**config.mk**
```make
export PLATFORM = asap7
export DESIGN_NAME = hazard_stall_ctrl_flat
export DESIGN_NICKNAME = d
export VERILOG_FILES = /design/src/rtl/hazard_stall_ctrl_if.sv /design/src/rtl/hazard_stall_ctrl.sv /design/src/flat_wrapper.sv
export SDC_FILE = /design/constraint.sdc
export NUM_CORES = 1
export LEC_CHECK = 0
export BUFFER_PORTS_ARGS = -buffer_cell BUFx2_ASAP7_75t_R
export CORE_MARGIN = 1.5
export CORE_UTILIZATION = 42
export CORNER = TC
export CTS_BUF_LIST = BUFx8_ASAP7_75t_R
export DETAILED_ROUTE_END_ITERATION = 8
export PLACE_DENSITY_LB_ADDON = 0.25
export SLEW_MARGIN = 20
export SYNTH_ARGS = -nofsm -noshare
export SYNTH_HDL_FRONTEND = slang
export SYNTH_SLANG_ARGS = --single-unit
```
**constraint.sdc**
```tcl
# times in ps, capacitances in fF
create_clock -name clk_i -period 235 [get_ports clk_i]
set_input_delay 47 -clock clk_i [delete_from_list [all_inputs] [get_ports clk_i]]
set_output_delay 47 -clock clk_i [all_outputs]
set_load 5 [all_outputs]
```
**src/rtl/hazard_stall_ctrl_if.sv**
```systemverilog
// Hazard/stall control bundle between the pipeline datapath and hazard_stall_ctrl.
// master: pipeline side (drives hazard/handshake inputs, consumes controls).
// slave : hazard_stall_ctrl side.
interface hazard_stall_ctrl_if #(
  parameter int unsigned REG_W = 5,
  parameter int unsigned CNT_W = 16
);
  logic             ID_EX_MemRead_i;
  logic [REG_W-1:0] ID_EX_Rt_i;
  logic [REG_W-1:0] IF_ID_Rs_i;
  logic [REG_W-1:0] IF_ID_Rt_i;
  logic             branch_taken_i;
  logic             dmem_req_i;
  logic             dmem_ack_i;
  logic             PC_write_o;
  logic             IF_ID_write_o;
  logic             IF_ID_flush_o;
  logic             ID_EX_bubble_o;
  logic             freeze_o;
  logic             timeout_o;
  logic [CNT_W-1:0] stall_cnt_o;
  logic [CNT_W-1:0] wait_cnt_o;

  modport master (
    output ID_EX_MemRead_i, ID_EX_Rt_i, IF_ID_Rs_i, IF_ID_Rt_i,
           branch_taken_i, dmem_req_i, dmem_ack_i,
    input  PC_write_o, IF_ID_write_o, IF_ID_flush_o, ID_EX_bubble_o,
           freeze_o, timeout_o, stall_cnt_o, wait_cnt_o
  );

  modport slave (
    input  ID_EX_MemRead_i, ID_EX_Rt_i, IF_ID_Rs_i, IF_ID_Rt_i,
           branch_taken_i, dmem_req_i, dmem_ack_i,
    output PC_write_o, IF_ID_write_o, IF_ID_flush_o, ID_EX_bubble_o,
           freeze_o, timeout_o, stall_cnt_o, wait_cnt_o
  );
endinterface

```
**src/rtl/hazard_stall_ctrl.sv**
```systemverilog
// Pipeline sequencing controller for the 5-stage MIPS core.
// Arbitrates memory-wait freeze, load-use bubble and taken-branch flush
// (in that priority) and aborts memory waits after MEM_TIMEOUT cycles.
// Optional stall/wait performance counters: define HAZARD_STALL_PERF_EN.
module hazard_stall_ctrl #(
  parameter int unsigned REG_W       = 5,
  parameter int unsigned MEM_TIMEOUT = 16,
  parameter int unsigned CNT_W       = 16
) (
  input  logic                clk_i,
  input  logic                rst_i,
  hazard_stall_ctrl_if.slave  bus
);

  typedef enum logic {RUN, MEM_WAIT} state_e;

  localparam logic [7:0] WAIT_LAST = 8'(MEM_TIMEOUT - 1);

  state_e     state_q, state_d;
  logic [7:0] wait_q, wait_d;
  logic       timeout_q, timeout_d;

  logic load_use;
  logic mem_stall;
  logic pc_write, if_id_write, if_id_flush, id_ex_bubble;

  // Hazard detection and priority arbitration (combinational, zero latency)
  always_comb begin
    load_use = bus.ID_EX_MemRead_i && (bus.ID_EX_Rt_i != REG_W'(0)) &&
               ((bus.ID_EX_Rt_i == bus.IF_ID_Rs_i) || (bus.ID_EX_Rt_i == bus.IF_ID_Rt_i));
    mem_stall = (state_q == MEM_WAIT) ? !bus.dmem_ack_i
                                      : (bus.dmem_req_i && !bus.dmem_ack_i);
    pc_write     = 1'b1;
    if_id_write  = 1'b1;
    if_id_flush  = 1'b0;
    id_ex_bubble = 1'b0;
    if (mem_stall) begin
      pc_write    = 1'b0;
      if_id_write = 1'b0;
    end else if (load_use) begin
      pc_write     = 1'b0;
      if_id_write  = 1'b0;
      id_ex_bubble = 1'b1;
    end else if (bus.branch_taken_i) begin
      if_id_flush = 1'b1;
    end
  end

  assign bus.PC_write_o     = pc_write;
  assign bus.IF_ID_write_o  = if_id_write;
  assign bus.IF_ID_flush_o  = if_id_flush;
  assign bus.ID_EX_bubble_o = id_ex_bubble;
  assign bus.freeze_o       = mem_stall;
  assign bus.timeout_o      = timeout_q;

  // Memory-wait state machine next-state, wait counter and sticky timeout
  always_comb begin
    state_d   = state_q;
    wait_d    = wait_q;
    timeout_d = timeout_q;
    unique case (state_q)
      RUN: begin
        if (bus.dmem_req_i && !bus.dmem_ack_i) begin
          state_d = MEM_WAIT;
          wait_d  = 8'd1;
        end
      end
      MEM_WAIT: begin
        if (bus.dmem_ack_i) begin
          state_d = RUN;
          wait_d  = '0;
        end else if (wait_q == WAIT_LAST) begin
          state_d   = RUN;
          wait_d    = '0;
          timeout_d = 1'b1;
        end else begin
          wait_d = wait_q + 8'd1;
        end
      end
      default: begin
        state_d = RUN;
        wait_d  = '0;
      end
    endcase
  end

  // State register
  always_ff @(posedge clk_i or posedge rst_i) begin
    if (rst_i) begin
      state_q   <= RUN;
      wait_q    <= '0;
      timeout_q <= 1'b0;
    end else begin
      state_q   <= state_d;
      wait_q    <= wait_d;
      timeout_q <= timeout_d;
    end
  end

`ifdef HAZARD_STALL_PERF_EN
  logic [CNT_W-1:0] stall_cnt_q, stall_cnt_d;
  logic [CNT_W-1:0] wait_cnt_q,  wait_cnt_d;

  // Saturating counters of bubble cycles and frozen cycles
  always_comb begin
    stall_cnt_d = stall_cnt_q;
    wait_cnt_d  = wait_cnt_q;
    if (id_ex_bubble && (stall_cnt_q != '1)) stall_cnt_d = stall_cnt_q + CNT_W'(1);
    if (mem_stall    && (wait_cnt_q  != '1)) wait_cnt_d  = wait_cnt_q  + CNT_W'(1);
  end

  // Counter registers
  always_ff @(posedge clk_i or posedge rst_i) begin
    if (rst_i) begin
      stall_cnt_q <= '0;
      wait_cnt_q  <= '0;
    end else begin
      stall_cnt_q <= stall_cnt_d;
      wait_cnt_q  <= wait_cnt_d;
    end
  end

  assign bus.stall_cnt_o = stall_cnt_q;
  assign bus.wait_cnt_o  = wait_cnt_q;
`else
  assign bus.stall_cnt_o = CNT_W'(0);
  assign bus.wait_cnt_o  = CNT_W'(0);
`endif

endmodule

```
**src/flat_wrapper.sv**
```systemverilog
// flat-port wrapper written by rule: the top's interface ports become plain ports
module hazard_stall_ctrl_flat 
#(
  parameter int unsigned REG_W       = 5,
  parameter int unsigned MEM_TIMEOUT = 16,
  parameter int unsigned CNT_W       = 16
)
  (clk_i, rst_i, bus_ID_EX_MemRead_i, bus_ID_EX_Rt_i, bus_IF_ID_Rs_i, bus_IF_ID_Rt_i, bus_branch_taken_i, bus_dmem_req_i, bus_dmem_ack_i, bus_PC_write_o, bus_IF_ID_write_o, bus_IF_ID_flush_o, bus_ID_EX_bubble_o, bus_freeze_o, bus_timeout_o, bus_stall_cnt_o, bus_wait_cnt_o);
  hazard_stall_ctrl_if #(.REG_W(REG_W), .CNT_W(CNT_W)) bus_i ();
  input  logic clk_i;
  input  logic rst_i;
  input wire logic [$bits(bus_i.ID_EX_MemRead_i)-1:0] bus_ID_EX_MemRead_i;
  input wire logic [$bits(bus_i.ID_EX_Rt_i)-1:0] bus_ID_EX_Rt_i;
  input wire logic [$bits(bus_i.IF_ID_Rs_i)-1:0] bus_IF_ID_Rs_i;
  input wire logic [$bits(bus_i.IF_ID_Rt_i)-1:0] bus_IF_ID_Rt_i;
  input wire logic [$bits(bus_i.branch_taken_i)-1:0] bus_branch_taken_i;
  input wire logic [$bits(bus_i.dmem_req_i)-1:0] bus_dmem_req_i;
  input wire logic [$bits(bus_i.dmem_ack_i)-1:0] bus_dmem_ack_i;
  output wire logic [$bits(bus_i.PC_write_o)-1:0] bus_PC_write_o;
  output wire logic [$bits(bus_i.IF_ID_write_o)-1:0] bus_IF_ID_write_o;
  output wire logic [$bits(bus_i.IF_ID_flush_o)-1:0] bus_IF_ID_flush_o;
  output wire logic [$bits(bus_i.ID_EX_bubble_o)-1:0] bus_ID_EX_bubble_o;
  output wire logic [$bits(bus_i.freeze_o)-1:0] bus_freeze_o;
  output wire logic [$bits(bus_i.timeout_o)-1:0] bus_timeout_o;
  output wire logic [$bits(bus_i.stall_cnt_o)-1:0] bus_stall_cnt_o;
  output wire logic [$bits(bus_i.wait_cnt_o)-1:0] bus_wait_cnt_o;
  assign bus_i.ID_EX_MemRead_i = bus_ID_EX_MemRead_i;
  assign bus_i.ID_EX_Rt_i = bus_ID_EX_Rt_i;
  assign bus_i.IF_ID_Rs_i = bus_IF_ID_Rs_i;
  assign bus_i.IF_ID_Rt_i = bus_IF_ID_Rt_i;
  assign bus_i.branch_taken_i = bus_branch_taken_i;
  assign bus_i.dmem_req_i = bus_dmem_req_i;
  assign bus_i.dmem_ack_i = bus_dmem_ack_i;
  assign bus_PC_write_o = bus_i.PC_write_o;
  assign bus_IF_ID_write_o = bus_i.IF_ID_write_o;
  assign bus_IF_ID_flush_o = bus_i.IF_ID_flush_o;
  assign bus_ID_EX_bubble_o = bus_i.ID_EX_bubble_o;
  assign bus_freeze_o = bus_i.freeze_o;
  assign bus_timeout_o = bus_i.timeout_o;
  assign bus_stall_cnt_o = bus_i.stall_cnt_o;
  assign bus_wait_cnt_o = bus_i.wait_cnt_o;
  hazard_stall_ctrl #(.REG_W(REG_W), .MEM_TIMEOUT(MEM_TIMEOUT), .CNT_W(CNT_W)) u_core (.clk_i(clk_i), .rst_i(rst_i), .bus(bus_i));
endmodule
```
==> results.cfg, run 1 <==
[synth]
synthArstFlopShare = 1.00
synth_cell_types = 21
synth_common_cells = BUFx2 (35), INVx1 (11), DFFASRHQNx1 (10), XOR2x2 (10), AND3x1 (7)
syn_avg_cell_area_um2 = 0.118
synth_top_area_cell = DFFASRHQNx1
yosysWarnings = 1
synth_ff_type = DFFASRHQNx1
syn_inst = 113
yosysTopAreaCellShare = 0.284
syn_area_um2 = 13.3
yosysMostFrequentCell = BUFx2
synth-seq-cells = 10
seq_area_frac_synth = 0.284
synthTopCellsByArea = DFFASRHQNx1 (28%), BUFx2 (19%), XOR2x2 (12%), AO31x2 (5.2%), AND3x1 (4.6%)

[worst_setup_path]
required_ps = 188
r2r-end = u_core.wait_q[1]
path_cells = BUFx12f > XOR2x2 > OR5x1 > AO21x2 > AND3x1 > BUFx3
path_buf_inv = 2
r2r_slack_ps = 4
crit_type = input pin to output port
cp-start-kind = input pin
max_stage_delay_ps = 47
critPathLaunch = bus_ID_EX_Rt_i[4]
cp-endpoint = bus_IF_ID_flush_o
crit_cells = 6
crit_slowest_cell = OR5x1
path_max_fanout = 3
cp.arrival_ps = 207
rr_startpoint = u_core.wait_q[2]
cp-end-kind = output port
path_delay_family = simple AND/OR/NAND/NOR gates
reg2regPathDepth = 4

[placed_design]
dp_hpwl_um = 250
port-buffer-count = 26
dpl-instance-area_um2 = 16.4
gp_congestion = 0.519

[pwr]
p_leak_nw = 13.8
vdd_drop_max_mv = 4.25
powerDensity_nw_per_um2 = 9490

[global_routing]
grt_pass1_vias = 1002
grt_max_degree = 11
grt_overflow_total = 0
grt_use_total = 0.0476
grt_pass1_wl_um = 464

[floorplanning]
die_h_um = 8.64
die_w_um = 8.64
start_util = 0.440
ioPinCount = 59
core_um2 = 30.3
die_area_um2 = 74.6
placementRows = 20

[timing]
min_period_ps = 254
period_share = 1.08
setup_viol = 4
fmax_mhz = 3940
worst_slew_pin_slew_ps = 85.8
relSlewSlack = 0.732
hold_violations = 0
tns_ps = -68.9
report.final.slew_viol_count = 0
grt_setup_unrepaired = yes
setup_slack_ps = -18.8
clock_skew_ps = 1.09

[clock_network]
cts.reportedPaths.clkPinSlew_ps = 10
holdBufCountCts = 0
clock_sinks = 10
cts_tree = built
cts_root_buffer = BUFx8
clk_latency_ps = 42
clockBufferDepth = 2
numCtsBuffers = 3
h-tree-depth = 1

[routing]
vias = 996
via_per_inst = 5.01
drt_iter0_markers = 2
wl_per_cell_um = 1.51
finalWirelength_um = 300
drc = 0
antenna_left = 0
firstDrtPassIters = 3

[outcome]
outcome = finished with violations
violations = negative setup slack

[layout]
layout.nets = 182
fin_area_um2 = 18.0
nFillCells = 175
num_antenna_cells = 0
area_growth_pct = 35.0
drive_gt1_frac = 0.415

[hold_path]
hp-class = input pin to asynchronous set/reset pin

[flow_run]
drv_cap = 0
through the flow:
step	util	instances	power, mW	setup WS, ps	hold slack, ps
after floorplan	-	153	0.0986	-27.8	46.6
after global placement	0.542	193	0.104	-33.3	55.1
after detailed placement	0.542	193	0.104	-36.0	55.3
after CTS	0.583	197	0.170	-20.2	24.9
after global routing	0.594	199	0.176	-22.1	26.8
final	0.594	199	0.171	-18.8	24.0
cell type report:
type / count / area (um^2) / area share
sequential: 10 / 3.79 / 0.211
tap: 40 / 1.17 / 0.0648
timing repair buffer: 38 / 3.67 / 0.204
multi-input combinational: 55 / 6.52 / 0.362
clock buffer: 3 / 0.525 / 0.0291
inverter: 11 / 0.496 / 0.0275
tie: 42 / 1.84 / 0.102
worst min-delay path by stage:
| stage | from | cells past startpoint | to | slack, ps |
|---|---|---|---|---|
| 2_1_floorplan | rst_i | 1 | u_core.bus.timeout_o | 47 |
| 3_3_place_gp | u_core.bus.timeout_o | 1 | u_core.bus.timeout_o | 55 |
| 3_5_place_dp | u_core.bus.timeout_o | 1 | u_core.bus.timeout_o | 55 |
| 4_1_cts | rst_i | 2 | u_core.wait_q[2] | 25 |
| 5_1_grt | rst_i | 2 | u_core.wait_q[2] | 27 |
| 6_report | rst_i | 2 | u_core.wait_q[7] | 24 |
metal layers:
layer	vias to the layer above	routed length, um	GRT usage
M5	0	41	0.0371
M4	44	35	0.0322
M6	0	0	0
M1	392	-	-
M2	484	99	0.0830
M7	-	0	0
M3	76	123	0.0848
state kept, by name, summed over array words and instances, names as in the netlist:
signal                cells
u_core.wait_q             8
u_core.bus.timeout_o      1
u_core.state_q            1
layout by cell type, fill, tap and decap left out, drive strengths merged:
master     instances
NOR2               3
OR5                4
OA211              1
OR3                4
TIELO             32
AO31               3
XOR2              10
AND2               3
OR4                3
NAND2              1
DFFASRHQN         10
AND3               7
AO21               6
NOR3               1
BUF               41
TIEHI             10
INV               11
OR2                2
OAI21              5
OA21               2
report_power, final:
group          leakage, nW  internal [mW]  total, mW  switching (mW)
Sequential            1.55         0.0373     0.0394         0.00202
Clock                0.716         0.0431     0.0600          0.0169
Combinational         11.5         0.0302     0.0716          0.0414
cells by family (layout without fill, tap and decap cells):
group                  count (synthesis)  in the layout  share of synthesized area
buffers and inverters                 46             52                      0.227
AND/OR/NAND/NOR                       28             28                      0.201
flip-flops                            10             10                      0.284
XOR/XNOR                              10             10                      0.120
other                                  2             42                    0.00656
AO/OA/AOI/OAI                         17             17                      0.161
what timing repair did:
item	CTS	global route
setup buffers	1	2
gates resized for setup	24	8
pin swaps	9	11
setup endpoints to repair	6	6
Note: power is estimated with default switching activity, not from simulation.
==> inputs of run 2 (changes only) <==
CORE_UTILIZATION = 41   (was 42)
CTS_BUF_LIST = unset   (was BUFx8_ASAP7_75t_R)
==> run 2 against run 1 <==
  * The flow still finishes with violations (negative setup slack)
  * Die area is 1.6% higher
  * Combinational power is 1% higher
  * Non-clock buffer count fell by 1
  * Power down 18%
  * Register-to-register slack improved by 2 ps
  * Utilization fell by 0.71 points
  * First-iteration DRC count grew to 4.5 times the previous value
  * Clock power down 52%
  * Critical path depth is the same
  * Via count fell by 0.20%
  * Sequential power is 1% lower
  * Hold slack got worse by 1.0 ps
  * Largest power group unchanged
==> results.cfg, run 2 (same netlist as run 1, synthesis figures left out) <==
[clock_network]
cts_root_buffer = BUFx2
h-tree-depth = 1
clock_sinks = 10
clockBufferDepth = 2
holdBufCountCts = 0
cts_tree = built
clk_latency_ps = 39
numCtsBuffers = 3
cts.reportedPaths.clkPinSlew_ps = 19

[worst_setup_path]
cp-start-kind = input pin
cp-end-kind = output port
cp.arrival_ps = 208
crit_type = input pin to output port
required_ps = 188
path_max_fanout = 3
reg2regPathDepth = 4

[routing]
vias = 994
drc = 0
finalWirelength_um = 304
wl_per_cell_um = 1.54
drt_iter0_markers = 9
firstDrtPassIters = 2
antenna_left = 0
via_per_inst = 5.02

[layout]
final_cells = 198
largest_register_ff_count = 8
drive_gt1_frac = 0.405
regMostFlops = u_core.wait_q
final_common_cell = TIELOx1
nFillCells = 152
layout.nets = 181
fin_area_um2 = 18.0
num_antenna_cells = 0
area_growth_pct = 34.6
most-common-layout-cells = TIELOx1 (32), BUFx3 (19), BUFx2 (12)

[global_routing]
grt_pass1_vias = 1028
grt_use_total = 0.0493
grt_max_degree = 11
grt_overflow_total = 0
grt_pass1_wl_um = 480

[timing]
worst_slew_pin_slew_ps = 85.6
setup_slack_ps = -19.6
grt_setup_unrepaired = yes
clock_skew_ps = 3.11
relSlewSlack = 0.732
hold_violations = 0
setup_viol = 4
report.final.slew_viol_count = 0
period_share = 1.08
fmax_mhz = 3930
min_period_ps = 255

[floorplanning]
ioPinCount = 59
start_util = 0.436
die_h_um = 8.70
core_um2 = 30.6
die_w_um = 8.70
die_area_um2 = 75.8
placementRows = 20

[pwr]
vdd_drop_max_mv = 4.33
powerDensity_nw_per_um2 = 7800
p_leak_nw = 13.7

[placed_design]
port-buffer-count = 26
dpl-instance-area_um2 = 16.5
dp_hpwl_um = 260
gp_congestion = 0.489
dp_cells = 194

[hold_path]
hp-class = input pin to asynchronous set/reset pin

[outcome]
outcome = finished with violations
violations = negative setup slack

[flow_run]
drv_cap = 0
## run 2: cell count changes in the layout (fill, tap and decap cells not counted), sizes merged
cell | before | now
BUF | 41 | 40
## run 2: layout make-up
class	instances	area, um^2	area share
clock buffer	3	0.219	0.0122
tie	42	1.84	0.102
tap	40	1.17	0.0649
sequential	10	3.79	0.211
multi-input combinational	55	6.50	0.362
inverter	11	0.496	0.0276
timing repair buffer	37	3.95	0.220
## run 2: report_power, final
part | internal (mW) | leakage [nW] | switching [mW] | total [mW]
clock network | 0.0131 | 0.205 | 0.0158 | 0.0289
registers | 0.0371 | 1.55 | 0.00186 | 0.0389
logic | 0.0309 | 11.9 | 0.0414 | 0.0723
total | 0.0811 | 13.7 | 0.0591 | 0.140
## run 2: final timing paths
path	startpoint	slack (ps)	to
hold reg to reg	u_core.bus.timeout_o	55	u_core.bus.timeout_o
setup / recovery	bus_ID_EX_Rt_i[0]	-20	bus_IF_ID_write_o
hold / removal	rst_i	23	u_core.state_q
min in group clk_i	u_core.bus.timeout_o	55	u_core.bus.timeout_o
max in group asynchronous	rst_i	189	u_core.wait_q[6]
setup reg to reg	u_core.wait_q[0]	6	u_core.wait_q[1]
## run 2: repair_timing
action | 4_1_cts | 5_1_grt
pin swaps | 12 | 10
resized for setup | 29 | 10
setup buffers | 1 | 0
setup endpoints to repair | 6 | 6
## run 2: critical path, stage by stage
cell and delay [ps]:
BUFx12f 13, XOR2x2 25, OR5x1 47, AO21x2 31
AND2x4 23, BUFx6f 19
## run 2: through the flow
step                      hold WS [ps]  setup TNS, ps   util  power (mW)  worst slack, ps
final                             22.9          -69.8  0.587       0.140            -19.6
after global routing              24.7          -75.6  0.587       0.145            -20.7
after floorplan                   46.6          -80.9      -      0.0986            -27.8
after detailed placement          55.7           -127  0.540       0.105            -35.0
after CTS                         24.0          -70.1  0.577       0.138            -17.4
after global placement            55.3           -115  0.540       0.104            -31.0
## run 2: routing by layer
layer	up-vias	track usage	routed length [um]
M1	390	-	-
M2	484	0.0871	98
M3	81	0.0927	139
M4	37	0.0288	32
M5	2	0.0352	33
M6	0	0	0
M7	-	0	0
